### src/rtl/dll_ack_nak_gen.sv
// -----------------------------------------------------------------------------
// dll_ack_nak_gen
//
// Receive-side Ack/Nak generator for a PCIe-style data link layer.
// Each received TLP (tlp_done_i pulse) is classified against NEXT_RCV_SEQ:
//   * bad LCRC            -> discard, schedule a Nak (once per Nak episode)
//   * good, seq == NRS    -> commit to the transaction layer, NRS++
//   * good, duplicate     -> discard, schedule an Ack right away
//   * good, ahead of NRS  -> discard, schedule a Nak (once per Nak episode)
// Committed TLPs are acknowledged either when ACK_COALESCE of them have
// accumulated or when the oldest un-acked commit has waited ACK_TIMER_MAX
// cycles. A small FSM (IDLE / ACK_REQ / NAK_REQ) presents one Ack or Nak DLLP
// request at a time and holds it stable until the transmit path grants it.
//
// Parameters
//   SEQ_WIDTH      sequence-number width (arithmetic is mod 2**SEQ_WIDTH)
//   ACK_TIMER_MAX  cycles from first un-acked commit to a forced Ack
//   ACK_COALESCE   un-acked commits that trigger an Ack immediately
//
// Ports
//   sclk             in   system clock, rising edge
//   srst_n           in   asynchronous active-low reset
//   link_active_i    in   link up; low clears all state synchronously
//   tlp_done_i       in   one-cycle pulse at end of a received TLP
//   tlp_seq_i        in   sequence number of that TLP
//   tlp_crc_ok_i     in   LCRC check result of that TLP
//   tlp_commit_o     out  one-cycle pulse, TLP accepted (cycle after done)
//   tlp_discard_o    out  one-cycle pulse, TLP dropped (cycle after done)
//   dllp_req_o       out  Ack/Nak DLLP request
//   dllp_type_o      out  0 = Ack, 1 = Nak
//   dllp_seq_o       out  AckNak_Seq_Num carried by the DLLP
//   dllp_gnt_i       in   transmit path accepted the DLLP this cycle
//   next_rcv_seq_o   out  current NEXT_RCV_SEQ
//   nak_scheduled_o  out  a Nak episode is open (until in-sequence good TLP)
// -----------------------------------------------------------------------------
module dll_ack_nak_gen #(
    parameter int SEQ_WIDTH     = 12,
    parameter int ACK_TIMER_MAX = 64,
    parameter int ACK_COALESCE  = 4
) (
    input  logic                 sclk,
    input  logic                 srst_n,
    input  logic                 link_active_i,
    input  logic                 tlp_done_i,
    input  logic [SEQ_WIDTH-1:0] tlp_seq_i,
    input  logic                 tlp_crc_ok_i,
    output logic                 tlp_commit_o,
    output logic                 tlp_discard_o,
    output logic                 dllp_req_o,
    output logic                 dllp_type_o,
    output logic [SEQ_WIDTH-1:0] dllp_seq_o,
    input  logic                 dllp_gnt_i,
    output logic [SEQ_WIDTH-1:0] next_rcv_seq_o,
    output logic                 nak_scheduled_o
);

    // -------------------------------------------------------------------------
    // Local constants
    // -------------------------------------------------------------------------
    localparam int TMR_W = (ACK_TIMER_MAX > 1) ? $clog2(ACK_TIMER_MAX) : 1;
    localparam int CNT_W = $clog2(ACK_COALESCE + 1);

    localparam logic [TMR_W-1:0]     TMR_LAST  = TMR_W'(ACK_TIMER_MAX - 1);
    localparam logic [CNT_W-1:0]     CNT_LIMIT = CNT_W'(ACK_COALESCE);
    localparam logic [SEQ_WIDTH-1:0] SEQ_ONE   = SEQ_WIDTH'(1);
    // Half the sequence space: the duplicate window is 1..SEQ_HALF behind NRS.
    localparam logic [SEQ_WIDTH-1:0] SEQ_HALF  = SEQ_ONE << (SEQ_WIDTH - 1);

    localparam logic [1:0] ST_IDLE    = 2'd0;
    localparam logic [1:0] ST_ACK_REQ = 2'd1;
    localparam logic [1:0] ST_NAK_REQ = 2'd2;

    // -------------------------------------------------------------------------
    // State
    // -------------------------------------------------------------------------
    logic [1:0]           state_q,     state_d;
    logic [SEQ_WIDTH-1:0] nrs_q,       nrs_d;
    logic                 nak_sched_q, nak_sched_d;
    logic                 ack_pend_q,  ack_pend_d;
    logic                 nak_pend_q,  nak_pend_d;
    logic [CNT_W-1:0]     unack_q,     unack_d;
    logic [TMR_W-1:0]     timer_q,     timer_d;
    logic                 req_q,       req_d;
    logic                 type_q,      type_d;
    logic [SEQ_WIDTH-1:0] dseq_q,      dseq_d;
    logic                 commit_q,    commit_d;
    logic                 discard_q,   discard_d;

    // -------------------------------------------------------------------------
    // TLP classification
    // -------------------------------------------------------------------------
    logic                 tlp_valid;
    logic                 tlp_in_seq;
    logic                 tlp_dup;
    logic [SEQ_WIDTH-1:0] seq_behind;

    assign tlp_valid  = link_active_i & tlp_done_i;
    assign seq_behind = nrs_q - tlp_seq_i;
    assign tlp_in_seq = (tlp_seq_i == nrs_q);
    assign tlp_dup    = (seq_behind != '0) && (seq_behind <= SEQ_HALF);

    // -------------------------------------------------------------------------
    // Next-state logic
    // -------------------------------------------------------------------------
    logic new_nak;
    logic enter_ack;
    logic enter_nak;

    always_comb begin
        state_d     = state_q;
        nrs_d       = nrs_q;
        nak_sched_d = nak_sched_q;
        ack_pend_d  = ack_pend_q;
        nak_pend_d  = nak_pend_q;
        unack_d     = unack_q;
        timer_d     = timer_q;
        req_d       = req_q;
        type_d      = type_q;
        dseq_d      = dseq_q;
        commit_d    = 1'b0;
        discard_d   = 1'b0;
        new_nak     = 1'b0;
        enter_ack   = 1'b0;
        enter_nak   = 1'b0;

        // ---- received TLP handling ----
        if (tlp_valid) begin
            if (!tlp_crc_ok_i) begin
                discard_d = 1'b1;
                if (!nak_sched_q) begin
                    nak_sched_d = 1'b1;
                    new_nak     = 1'b1;
                end
            end else if (tlp_in_seq) begin
                commit_d    = 1'b1;
                nrs_d       = nrs_q + SEQ_ONE;
                nak_sched_d = 1'b0;
                // Saturate: once the coalesce limit is hit an Ack is already
                // pending, further counting adds nothing.
                if (unack_q != CNT_LIMIT) begin
                    unack_d = unack_q + CNT_W'(1);
                end
            end else if (tlp_dup) begin
                discard_d  = 1'b1;
                ack_pend_d = 1'b1;
            end else begin
                discard_d = 1'b1;
                if (!nak_sched_q) begin
                    nak_sched_d = 1'b1;
                    new_nak     = 1'b1;
                end
            end
        end

        // ---- ack timer ----
        // Counts from the cycle after the first un-acked commit, so it hits
        // TMR_LAST exactly ACK_TIMER_MAX-1 cycles after that commit. It holds
        // at TMR_LAST while an Ack waits behind a Nak.
        if (unack_q == '0) begin
            timer_d = '0;
        end else if (timer_q != TMR_LAST) begin
            timer_d = timer_q + TMR_W'(1);
        end

        if ((unack_d == CNT_LIMIT) || ((unack_d != '0) && (timer_d == TMR_LAST))) begin
            ack_pend_d = 1'b1;
        end

        // ---- DLLP request FSM ----
        case (state_q)
            ST_IDLE: begin
                if (nak_pend_q) begin
                    state_d   = ST_NAK_REQ;
                    enter_nak = 1'b1;
                end else if (ack_pend_q) begin
                    state_d   = ST_ACK_REQ;
                    enter_ack = 1'b1;
                end
            end
            ST_ACK_REQ, ST_NAK_REQ: begin
                if (dllp_gnt_i) begin
                    state_d = ST_IDLE;
                    req_d   = 1'b0;
                end
            end
            default: begin
                state_d = ST_IDLE;
                req_d   = 1'b0;
            end
        endcase

        // A Nak raised while another request is in flight stays pending; the
        // one being issued now is consumed first, so a fresh Nak in the same
        // cycle survives.
        nak_pend_d = (nak_pend_q & ~enter_nak) | new_nak;

        // The Ack carries post-update NRS-1, so it covers everything
        // committed so far including a commit in this very cycle.
        if (enter_ack) begin
            unack_d    = '0;
            timer_d    = '0;
            ack_pend_d = 1'b0;
        end

        if (enter_ack || enter_nak) begin
            req_d  = 1'b1;
            type_d = enter_nak;
            dseq_d = nrs_d - SEQ_ONE;
        end

        // Link down: everything back to reset values.
        if (!link_active_i) begin
            state_d     = ST_IDLE;
            nrs_d       = '0;
            nak_sched_d = 1'b0;
            ack_pend_d  = 1'b0;
            nak_pend_d  = 1'b0;
            unack_d     = '0;
            timer_d     = '0;
            req_d       = 1'b0;
            type_d      = 1'b0;
            dseq_d      = '0;
            commit_d    = 1'b0;
            discard_d   = 1'b0;
        end
    end

    // -------------------------------------------------------------------------
    // Registers
    // -------------------------------------------------------------------------
    always_ff @(posedge sclk or negedge srst_n) begin
        if (!srst_n) begin
            state_q     <= ST_IDLE;
            nrs_q       <= '0;
            nak_sched_q <= 1'b0;
            ack_pend_q  <= 1'b0;
            nak_pend_q  <= 1'b0;
            unack_q     <= '0;
            timer_q     <= '0;
            req_q       <= 1'b0;
            type_q      <= 1'b0;
            dseq_q      <= '0;
            commit_q    <= 1'b0;
            discard_q   <= 1'b0;
        end else begin
            state_q     <= state_d;
            nrs_q       <= nrs_d;
            nak_sched_q <= nak_sched_d;
            ack_pend_q  <= ack_pend_d;
            nak_pend_q  <= nak_pend_d;
            unack_q     <= unack_d;
            timer_q     <= timer_d;
            req_q       <= req_d;
            type_q      <= type_d;
            dseq_q      <= dseq_d;
            commit_q    <= commit_d;
            discard_q   <= discard_d;
        end
    end

    // -------------------------------------------------------------------------
    // Outputs
    // -------------------------------------------------------------------------
    assign tlp_commit_o    = commit_q;
    assign tlp_discard_o   = discard_q;
    assign dllp_req_o      = req_q;
    assign dllp_type_o     = type_q;
    assign dllp_seq_o      = dseq_q;
    assign next_rcv_seq_o  = nrs_q;
    assign nak_scheduled_o = nak_sched_q;

endmodule

### config.mk
export PLATFORM = ihp-sg13g2
export DESIGN_NAME = dll_ack_nak_gen
export DESIGN_NICKNAME = d
export VERILOG_FILES = /design/src/rtl/dll_ack_nak_gen.sv
export SDC_FILE = /design/constraint.sdc
export NUM_CORES = 1
export LEC_CHECK = 0
export BUFFER_PORTS_ARGS = -buffer_cell sg13g2_buf_2
export CORE_MARGIN = 20
export CORE_UTILIZATION = 25
export DETAILED_ROUTE_END_ITERATION = 10
export GPL_TIMING_DRIVEN = 0
export SETUP_SLACK_MARGIN = 0.5
export SYNTH_ARGS = -nofsm -noshare
export SYNTH_HDL_FRONTEND = slang
export SYNTH_SLANG_ARGS = --single-unit
export TNS_END_PERCENT = 30
### constraint.sdc
create_clock -name sclk -period 4.43 [get_ports sclk]
set_input_delay 0.443 -clock sclk [delete_from_list [all_inputs] [get_ports sclk]]
set_output_delay 0.443 -clock sclk [all_outputs]
set_load 0.01 [all_outputs]
# After elaboration in Yosys (flattened, before gate mapping)
# Cells that the tools add are included.
totals:
  reg_bits: 42
  inputBits: 18
  out_inout_bits: 29
  elab_cells: 111
classes:
  n_addsub: 5
  magnitude_cmp: 1
  eq_ne: 18
  n_mux: 58
  bitwise_logic: 4
  n_reduce_logical: 13
ops:
  columns: ["cell", "count"]
  rows:
  - ["12-bit two-way mux", 6]
  - ["1-bit two-way mux", 36]
  - ["6-bit two-way mux", 4]
  - ["3-bit two-way mux", 6]
  - ["12-bit by 1-bit adder with 12-bit output (second input constant)", 1]
  - ["12-bit == test", 1]
  - ["12-bit <= comparator (second input constant)", 1]
  - ["4-bit by 1-bit inequality test with 1-bit output (second input constant)", 3]
  - ["4-bit inequality test (second input constant)", 3]
  - ["12-bit nonzero test", 1]
  - ["12-bit by 1-bit subtractor with 12-bit output (second input constant)", 1]
  - ["12-bit subtractor", 1]
  - ["3-bit inequality test (second input constant)", 3]
  - ["2-bit two-way mux", 4]
  - ["6-bit by 1-bit adder with 6-bit output (second input constant)", 1]
  - ["6-bit == test (second input constant)", 1]
  - ["6-bit inequality test (second input constant)", 1]
  - ["2-bit AND reduction", 3]
  - ["2-bit by 1-bit inequality test with 1-bit output (second input constant)", 2]
  - ["4-bit by 2-bit inequality test with 1-bit output (second input constant)", 1]
  - ["2-bit one-hot mux with 2 select lines", 1]
  - ["4-bit AND reduction", 1]
  - ["3-bit by 1-bit adder with 3-bit output (second input constant)", 1]
  - ["3-bit == test (second input constant)", 1]
  - ["12 further kinds", 15]

# Logic depth before layout (Yosys ltp)
# Gate-level depths: netlist of run 1.
logic_depth:
  depth_word: 11
  mapped_depth: 13
  mapped_depth_nobuf: 12

# Worst setup path before layout of run 1
# No wires, ideal clock.
synth_path:
  path_type: "input-to-reg"
  startpoint: "in tlp_seq_i[9]"
  endpoint: "reg nrs_q[11], in the netlist next_rcv_seq_o[11]"
  setup_time_ps: 122
  t_arrival_ps: 1913
  required_time_ps: 4308
  path_slack_ps: 2396
  path_stages: 12
  n_path_buf: 0
  path_cell_list: "xnor2_1 nand4_1 or4_1 nor2_2 nand2b_2 inv_2 and4_1 nand3_1 nor4_2 nand4_1 xor2_1 nor2_1"
synth_between:
  elab_chain_len: 5
synth_rtl:
  columns: ["item", "line_no", "source"]
  rows:
  - ["start, declared", "45", "input logic [SEQ_WIDTH-1:0] tlp_seq_i,"]
  - ["12-bit == test", "99", "assign tlp_in_seq = (tlp_seq_i == nrs_q);"]
  - ["12-bit two-way mux", "134", "end else if (tlp_in_seq) begin"]
  - ["12-bit two-way mux", "128", "if (!tlp_crc_ok_i) begin"]
  - ["12-bit two-way mux", "127", "if (tlp_valid) begin"]
  - ["12-bit two-way mux", "212", "if (!link_active_i) begin"]
  - ["net nrs_d[11]", "77", "logic [SEQ_WIDTH-1:0] nrs_q, nrs_d;"]
  - ["end signal, assigned", "247", "nrs_q <= nrs_d;"]
  - ["end, declared", "77", null]
# The timed path passes the listed nets, and every way through them passes these cells.
# A chain may end at the register's enable or synchronous reset.

# Worst setup path in the final report of run 1
layout_path:
  startpoint: "reg nrs_q[3], in the netlist next_rcv_seq_o[3]"
  endpoint: "reg nrs_q[11], in the netlist next_rcv_seq_o[11]"
layout_between:
  elab_chain_len: 5
  word_cells_on_any_way: 6
  cone_classes: "add/sub (1); eq/ne (1); mux (4)"
layout_rtl:
  columns: ["item", "line_no"]
  rows:
  - ["12-bit by 1-bit adder with 12-bit output / 12-bit == test (equally long branches)", "136, 99"]
  - ["12-bit two-way mux (*)", "134"]
  - ["12-bit two-way mux (*)", "128"]
  - ["12-bit two-way mux (*)", "127"]
  - ["12-bit two-way mux (*)", "212"]
  - ["net nrs_d[11]", "77"]
# Mark *: on every way through the listed nets, which the timed path passes. The rest lies on a longest branch.

==> results.toml, run 1 <==
[detailed_routing]
wirelength_um = 8880
wl_per_cell_um = 25.8
wl_metal4_um = 63
viasPerCell = 5.89
route.detailed.drc = 0
antenna_left = 0
drt-pass1-iter-count = 4
vias = 2026
drt_iter0_markers = 58
metal2_length_um = 4400
wl_metal3_um = 4410

[critical_path]
cp_slowest_stage_delay_ns = 0.25
crit_fanout = 8
startpoint = "next_rcv_seq_o[3]$_DFF_PN0_"
cp.arrival_ns = 2.46
end_kind = "register"
cp-start-kind = "register"
crit_type = "reg2reg"
cpMaxStageDelayCell = "or4_1"
crit_required_ns = 4.55
crit_path_frequent_cell = "nand4_1"
reg2reg_from = "next_rcv_seq_o[3]$_DFF_PN0_"
worstPathCellList = "buf_8 > buf_1 > xnor2_1 > nand4_1 > or4_1 > nor2_2 > nand2b_2 > inv_2 > and4_1 > nand3_1 > nor4_2 > nand4_1 > xor2_1 > nor2_1"

[placement]
hpwl_um = 7120
io_buffers = 46
place_area_sq_um = 4850
place.gp.congestion = 0.508

[logic_synthesis]
synth_area_leader_cell = "dfrbpq_1"
syn_inst = 270
synth_seq_cells = 42
synth-compound-area-share_pct = 11.5
synth_mux_area_share_pct = 1.25
synthesis.area_per_instance_sq_um = 16.1
synth_area_sq_um = 4340
synthSimpleGateAreaFrac_pct = 22.9
yosys_warnings = 1
ys.flop_type = "dfrbpq_1"
synth_xor_area_share_pct = 12.0
synth_area_leaders = "dfrbpq_1 47%, xnor2_1 8.4%, o21ai_1 5.4%, nor2_1 5.0%, nand2_1 4.0%"
synth_top_area_share_pct = 47.4
synth_nets = 288
synth_comb_area_leader = "simple AND/OR/NAND/NOR gates"
seq_area_frac_synth_pct = 47.4
synthDistinctLibCells = 30

[floorplan]
num_rows = 34
die_h_um = 172
nWellTaps = 0
die_w_um = 172
num_io_pins = 47
core_area_sq_um = 16900
initial_core_util_pct = 25.7
die_area_sq_um = 29500

[cells_and_area]
final_cell_mix = "46 x buf_2, 42 x dfrbpq_1, 30 x nor2_1"
fillers = 1171
synthToLayoutAreaGrowth_pct = 15.6
layout_commonest_cell = "buf_2"
antenna_cells = 0
drive_gt1_share_pct = 18.3
finish.instance_area_sq_um = 5020
final_util_pct = 29.7
fin_nets = 358

[clock_network]
clk_pin_slew_worst_paths_ns = 0.05
tritoncts.num_buffers = 9
cts_resized = 0
cts_buffer_depth = 2
cts_hold_buffers = 0
clk_latency_ns = 0.24
cts_root_buffer = "buf_4"
clock-sinks = 42
htree_levels = 3
cts_setup_buffers = 0
tritoncts = "done"

[global_routing]
grt-ovfl-total = 0
grt_pass1_wl_um = 13400
track_usage_pct = 4.19
grt_max_degree = 9
grt_pass1_vias = 2140
antenna_found_initial = 0

[sta]
finalHoldWorstSlack_ns = 0.286
drv_fanout = 0
finalSetupTns_ns = 0
setup_violations = 0
rsz0062_at_grt = "false"
clock.fmax_mhz = 427
hold_violations = 0
worst_pin_slew_ns = 0.261
worst_clock_skew_ns = 0.00436
fin_crit_ns = 2.34
finalMaxSlewViolations = 0
period_share_pct = 52.8
slew_headroom_pct = 89.6

[min_path]
hp-class = "reg2reg"
min-delay-start = "dllp_seq_o[11]$_DFFE_PN0P_"

[pwr]
peakVddDrop_mv = 1.09
p_per_area_nw_per_um2 = 155
leakage_uw = 0.757
p_total_uw = 780

[status]
status = "complete, no violations"

[flow_run]
maxCapViolCount = 0
## final timing paths
path                                                      to  depth (start not counted)  slack [ns]
worst max-delay path            next_rcv_seq_o[11]$_DFF_PN0_                         14        2.09
worst min-delay path              dllp_seq_o[11]$_DFFE_PN0P_                          2        0.29
worst max register to register  next_rcv_seq_o[11]$_DFF_PN0_                         14        2.09
worst min register to register    dllp_seq_o[11]$_DFFE_PN0P_                          2        0.29
max in group asynchronous          dllp_seq_o[0]$_DFFE_PN0P_                          3        3.48
min in group asynchronous               unack_q[0]$_DFF_PN0_                          1        0.39
## cells by family (layout without fill, tap and decap cells)
group | Yosys count | count (layout)
buffers and inverters | 25 | 99
flip-flops | 42 | 42
XOR/XNOR | 36 | 36
multiplexers | 3 | 3
AND/OR/NAND/NOR | 112 | 112
AO/OA/AOI/OAI | 52 | 52
## sequential cells by signal, indices dropped and copies added, names as in the netlist
register and flops:
dllp_seq_o 12, timer_q 6, nak_pend_q 1, unack_q 3
state_q 2, ack_pend_q 1, tlp_commit_o 1, next_rcv_seq_o 12
dllp_req_o 1, tlp_discard_o 1, dllp_type_o 1, nak_scheduled_o 1
## critical path, delay by kind of cell, from the launching register on
kind / cells / cell delay [ns]
flops: 1 / 0.21
buf+inv: 3 / 0.29
xor+xnor: 2 / 0.27
simple gates: 9 / 1.45
## synth_stat cells, types with 2 or more instances
cell      instances
a221oi_1          2
nor3_1            9
mux2_1            3
dfrbpq_1         42
xor2_1           11
nand2_1          24
buf_1             6
a21o_1            4
nand3_1           8
inv_1            14
nor2_1           30
nor2b_1           8
buf_8             3
a22oi_1           2
nand3b_1          2
o21ai_1          26
a21oi_1          18
nand2b_1         10
xnor2_1          25
and2_1            3
nand4_1           6
or4_1             5
or2_1             2
## report_power, final
part | internal [uW] | switching, uW
Sequential | 538 | 8.02
Combinational | 27.1 | 36.9
Clock | 78.7 | 90.6
## area by class of cell
class | instances | area [sq um] | area share (%)
buffer | 10 | 129 | 2.57
clock buffer | 9 | 131 | 2.60
clock inverter | 6 | 32.7 | 0.651
inverter | 15 | 83.5 | 1.66
multi-input combinational | 203 | 2070 | 41.3
sequential | 42 | 2060 | 41.0
timing repair buffer | 59 | 512 | 10.2
## layer usage
| layer | GRT usage [%] | share of wire, % | vias to the layer above |
|---|---|---|---|
| Metal5 | 0 | 0 | - |
| Metal4 | 0 | 0.71 | 0 |
| Metal3 | 7.69 | 50 | 10 |
| Metal2 | 9.19 | 50 | 925 |
| Metal1 | - | - | 1091 |
## stage by stage
step           worst slack (ns)  std cells
2_1_floorplan              2.40        270
3_3_place_gp               1.99        316
3_5_place_dp               1.99        329
4_1_cts                    2.07        344
5_1_grt                    1.89        344
6_report                   2.09        344
(Power assumes the default switching activity.)
==> inputs of run 2 (changes only) <==
==> constraint.sdc (replaced) <==
create_clock -name sclk -period 2.3 [get_ports sclk]
set_input_delay 0.23 -clock sclk [delete_from_list [all_inputs] [get_ports sclk]]
set_output_delay 0.23 -clock sclk [all_outputs]
set_load 0.01 [all_outputs]
==> run 2 against run 1 <==
  * Flip-flop and latch count did not move
  * Global-route usage rose by 0.32 points
  * Register-to-register slack got worse by 1.9 ns
  * Setup slack got worse by 1.9 ns
  * First-iteration DRC count rose by 29%
  * Clock skew rose by 0.0018 ns
  * Combinational power rose by 94%
  * Utilization rose by 3.7 points
  * Critical path depth rose by 9
  * Sequential power rose by 92%
  * Count of clock-buffer cells in the layout rose by 1
  * Largest cell class unchanged
  * Largest power group unchanged
==> results.toml, run 2 (synthesis gave the netlist of run 1 again) <==
[sta]
final.setup.worst_slack_ns = 0.193
slew_headroom_pct = 88.7
finalMaxSlewViolations = 0
fin_crit_ns = 2.11
drv_fanout = 0
rsz0062_at_grt = "true"
hold_violations = 0
finalSetupTns_ns = 0
worst_clock_skew_ns = 0.00611
clock.fmax_mhz = 475
period_share_pct = 91.6
setup_violations = 0
worst_pin_slew_ns = 0.283

[pwr]
p_per_area_nw_per_um2 = 268
peakVddDrop_mv = 2.64
p_sw_uw = 266
p_clk_share_pct = 22.2
comb_power_share_pct = 8.2
seqPwrFrac_pct = 69.6
leakage_uw = 0.740
p_int_uw = 1240
sw_frac_of_total_pct = 17.6

[placement]
place.gp.congestion = 0.510
pre_cts_ws_ns = -0.0575
place_area_sq_um = 4860
dp_cells = 328
hpwl_um = 7100
io_buffers = 46

[clock_network]
cts_hold_buffers = 0
cts_root_buffer = "buf_4"
clock-sinks = 42
tritoncts.num_buffers = 9
tritoncts = "done"
cts_buffer_depth = 2
htree_levels = 3
clk_pin_slew_worst_paths_ns = 0.05
clk_latency_ns = 0.23

[detailed_routing]
vias = 2191
dr.max_layer_used = "Metal4"
metal2_length_um = 5180
antenna_left = 0
route.detailed.drc = 0
drt-pass1-iter-count = 4
drt_iter0_markers = 75
wl_metal4_um = 237
viasPerCell = 5.78
wl_metal3_um = 4620
wl_per_cell_um = 26.5
wirelength_um = 10000

[status]
status = "complete, no violations"

[floorplan]
core_area_sq_um = 16900
initial_core_util_pct = 25.7
num_io_pins = 47
nWellTaps = 0
die_w_um = 172
die_area_sq_um = 29500
die_h_um = 172
num_rows = 34

[critical_path]
cp.arrival_ns = 2.23
crit_required_ns = 2.42
worstPathCellList = "buf_8 > buf_16 > xnor2_1 > nand4_1 > or4_1 > nor2_2 > buf_1 > buf_1 > buf_1 > buf_1 > buf_2 > buf_8 > buf_8 > buf_8 > buf_8 > buf_8 > buf_8 > buf_8 > buf_8 > buf_8 > a21oi_2 > o21ai_1 > a21oi_1"
end_kind = "register"
cp-start-kind = "register"
cp_slowest_stage_delay_ns = 0.28
cpMaxStageDelayCell = "or4_1"
crit_fanout = 3
crit_path_frequent_cell = "buf_8"
crit_type = "reg2reg"

[cells_and_area]
finish.instance_area_sq_um = 5630
antenna_cells = 0
fin_nets = 392
fin_cells = 379
drive_gt1_share_pct = 26.6
synthToLayoutAreaGrowth_pct = 29.8
layout_commonest_cell = "buf_2"
final_util_pct = 33.3
final_cell_mix = "52 x buf_2, 35 x buf_1, 35 x dfrbpq_1"

[global_routing]
track_usage_pct = 4.51
grt_max_degree = 9
grt_pass1_wl_um = 14500
grt_pass1_vias = 2285
antenna_found_initial = 0
grt-ovfl-total = 0

[flow_run]
maxCapViolCount = 0

[min_path]
hp-class = "in2async"
## run 2: metal layers
layer   GRT usage (%)  vias up
Metal1              -     1161
Metal3           8.00       44
Metal5              0        -
Metal2           9.99      986
Metal4          0.266        0
## run 2: area by class of cell
type	count	area, sq um
inverters	15	83.5
fillers	1111	11300
clock inverters	6	32.7
multi-input cells	203	2120
repair buffers	93	1030
plain buffers	10	154
flip-flops and latches	42	2070
clock buffers	10	138
## run 2: worst max-delay path, delay by kind of cell (launching register included)
| family | cells | cell delay [ns] |
|---|---|---|
| AO/OA/AOI/OAI | 3 | 0.16 |
| XOR/XNOR | 1 | 0.08 |
| buffers and inverters | 16 | 1.06 |
| flip-flops | 1 | 0.20 |
| AND/OR/NAND/NOR | 3 | 0.47 |
## run 2: worst paths after layout
path                                        startpoint                     endpoint  slack (ns)  cells past startpoint
max                        next_rcv_seq_o[8]$_DFF_PN0_  nak_scheduled_o$_DFFE_PN0P_        0.19                     23
min                                             srst_n      tlp_discard_o$_DFF_PN0_        0.19                      1
max reg2reg                next_rcv_seq_o[8]$_DFF_PN0_  nak_scheduled_o$_DFFE_PN0P_        0.19                     23
min reg2reg                 dllp_seq_o[10]$_DFFE_PN0P_   dllp_seq_o[10]$_DFFE_PN0P_        0.29                      2
max in group asynchronous                       srst_n       dllp_req_o$_DFFE_PN0P_        1.53                      3
min in group sclk                        link_active_i       state_q[1]$_DFFE_PN0P_        0.20                      3
## run 2: what timing repair did
item                                    CTS  global route
pin swaps                                10            21
resized for setup                         8            41
endpoints found under the setup margin   24            26
endpoints found under the hold margin     0             0
setup buffers                            28             7
## run 2: power by group through the flow
| stage | combinational, uW | sequential (uW) | clock [uW] |
|---|---|---|---|
| after floorplan | 45.7 | 1070 | 0 |
| after global placement | 118 | 1060 | 0 |
| after detailed placement | 125 | 1070 | 0 |
| after CTS | 126 | 1050 | 340 |
| after global routing | 138 | 1050 | 373 |
| final | 124 | 1050 | 336 |
## run 2: stage by stage
step / hold WS, ns / total power, uW
after global routing: 0.167 / 1560
after detailed placement: 0.277 / 1190
after CTS: 0.187 / 1520
final: 0.191 / 1510
after global placement: 0.273 / 1180
after floorplan: 0.271 / 1120
==> inputs of run 3 (changes only) <==
--- a/config.mk
+++ b/config.mk
@@ -5,11 +5,13 @@
 export SDC_FILE = /design/constraint.sdc
 export NUM_CORES = 1
 export LEC_CHECK = 0
+export ABC_CLOCK_PERIOD_IN_PS = 2300
 export BUFFER_PORTS_ARGS = -buffer_cell sg13g2_buf_2
 export CORE_MARGIN = 20
 export CORE_UTILIZATION = 25
 export DETAILED_ROUTE_END_ITERATION = 10
 export GPL_TIMING_DRIVEN = 0
+export PLACE_DENSITY = 0.49
 export SETUP_SLACK_MARGIN = 0.5
 export SYNTH_ARGS = -nofsm -noshare
 export SYNTH_HDL_FRONTEND = slang
==> run 3 against run 2 <==
  * Final cell count up 1.1%
  * Combinational power is essentially flat
  * First-iteration DRC count shrank 19%
  * Largest power group unchanged
==> results.toml, run 3 (synthesis gave the netlist of run 1 again) <==
[pwr]
p_per_area_nw_per_um2 = 278
p_clk_share_pct = 22.0
p_int_uw = 1240
sw_frac_of_total_pct = 17.5
leakage_uw = 0.741
p_sw_uw = 263
seqPwrFrac_pct = 69.9
comb_power_share_pct = 8.1
peakVddDrop_mv = 1.41

[cells_and_area]
layout_commonest_cell = "buf_1"
final_cell_mix = "52 x buf_1, 50 x buf_2, 35 x dfrbpq_1"
drive_gt1_share_pct = 20.4
fin_nets = 397
antenna_cells = 0
finish.instance_area_sq_um = 5410
synthToLayoutAreaGrowth_pct = 24.7

[critical_path]
worstPathCellList = "buf_8 > buf_16 > xnor2_1 > nand4_1 > or4_1 > nor2_2 > buf_1 > nand2b_2 > inv_2 > and4_1 > nand3_1 > nor4_2 > buf_1 > nand3_1 > xor2_1 > nor2_1"
cp_num_buf_inv = 5
rr_endpoint = "next_rcv_seq_o[10]$_DFF_PN0_"
startpoint = "next_rcv_seq_o[3]$_DFF_PN0_"
reg2reg_from = "next_rcv_seq_o[3]$_DFF_PN0_"
path_depth = 16
reg2reg_depth = 16
cp.arrival_ns = 2.16
crit_required_ns = 2.42
crit_type = "reg2reg"
cp-start-kind = "register"
cpMaxStageDelayCell = "or4_1"
crit_family = "simple AND/OR/NAND/NOR gates"
cp_slowest_stage_delay_ns = 0.25
ff2ff_setup_slack_ns = 0.26
end_kind = "register"
crit_fanout = 3
critPathCapture = "next_rcv_seq_o[10]$_DFF_PN0_"

[placement]
place.gp.congestion = 0.494
place_area_sq_um = 4880
hpwl_um = 7180
io_buffers = 46

[detailed_routing]
viasPerCell = 5.55
route.detailed.drc = 0
antenna_left = 0
drt_iter0_markers = 61
drt-pass1-iter-count = 4
wirelength_um = 9530
vias = 2125
wl_per_cell_um = 24.9

[clock_network]
cts_hold_buffers = 0
clk_pin_slew_worst_paths_ns = 0.05
cts_root_buffer = "buf_4"
tritoncts.num_buffers = 9
clock-sinks = 42
tritoncts = "done"
htree_levels = 3
cts_buffer_depth = 2
clk_latency_ns = 0.24

[floorplan]
nWellTaps = 0
die_h_um = 172
num_io_pins = 47
core_area_sq_um = 16900
die_area_sq_um = 29500
initial_core_util_pct = 25.7
num_rows = 34
die_w_um = 172

[global_routing]
grt_max_degree = 9
grt_pass1_vias = 2209
antenna_found_initial = 0
track_usage_pct = 4.54
grt-ovfl-total = 0
grt_pass1_wl_um = 14700

[sta]
finalSetupTns_ns = 0
hold_violations = 0
finalMaxSlewViolations = 0
drv_fanout = 0
finalHoldWorstSlack_ns = 0.191
setup_violations = 0
clock.fmax_mhz = 490
worst_pin_slew_ns = 0.303
worst_clock_skew_ns = 0.0112
slew_headroom_pct = 87.9
rsz0062_at_grt = "true"
period_share_pct = 88.7
fin_crit_ns = 2.04

[min_path]
hp-class = "in2reg"

[status]
status = "complete, no violations"

[flow_run]
maxCapViolCount = 0
## run 3: per-stage QoR
| step | utilization (%) | setup slack [ns] | total power (uW) | std cells |
|---|---|---|---|---|
| 6_report | 32.0 | 0.259 | 1500 | 383 |
| 4_1_cts | 31.6 | 0.306 | 1520 | 374 |
| 3_3_place_gp | 28.3 | 0.0218 | 1180 | 316 |
| 3_5_place_dp | 28.9 | -0.102 | 1190 | 330 |
| 5_1_grt | 32.0 | 0.0332 | 1560 | 383 |
| 2_1_floorplan | - | 0.445 | 1120 | 270 |
## run 3: worst min-delay path by stage
stage                               from                   endpoint  slack (ns)  depth (start not counted)
4_1_cts                    link_active_i     state_q[1]$_DFFE_PN0P_        0.18                          3
6_report                   link_active_i     state_q[1]$_DFFE_PN0P_        0.19                          3
2_1_floorplan     state_q[0]$_DFFE_PN0P_     state_q[1]$_DFFE_PN0P_        0.27                          1
5_1_grt                    link_active_i     state_q[1]$_DFFE_PN0P_        0.19                          3
3_5_place_dp   dllp_seq_o[8]$_DFFE_PN0P_  dllp_seq_o[8]$_DFFE_PN0P_        0.28                          2
3_3_place_gp   dllp_seq_o[9]$_DFFE_PN0P_  dllp_seq_o[9]$_DFFE_PN0P_        0.28                          2
## run 3: repair_timing
action	4_1_cts	5_1_grt
setup endpoints to repair	23	25
hold endpoints to repair	0	0
resized for setup	10	5
setup buffers	29	9
pin swaps	9	8
## run 3: area by class of cell
type | count | area, sq um
plain buffers | 10 | 140
clock buffers | 9 | 131
clock inverters | 6 | 32.7
fillers | 1154 | 11500
inverters | 15 | 83.5
multi-input cells | 203 | 2080
flip-flops and latches | 42 | 2070
repair buffers | 98 | 876
## run 3: metal layers
metal	track usage (%)	wire, um
Metal2	10.9	5060
Metal3	7.60	4380
Metal4	0	84
Metal5	0	0
## run 3: worst register-to-register path: stages, from the launching register on
cell and delay (ns):
dfrbpq_2 0.20, buf_8 0.07, buf_16 0.06, xnor2_1 0.08
nand4_1 0.11, or4_1 0.25, nor2_2 0.07, buf_1 0.08
nand2b_2 0.08, inv_2 0.05, and4_1 0.16, nand3_1 0.13
nor4_2 0.20, buf_1 0.12, nand3_1 0.09, xor2_1 0.12
nor2_1 0.05
## run 3: power by group through the flow
stage	clock network, uW	logic (uW)	registers, uW
after floorplan	0	45.7	1070
after global placement	0	118	1070
after detailed placement	0	126	1070
after CTS	343	126	1050
final	331	121	1050
after global routing	371	138	1050
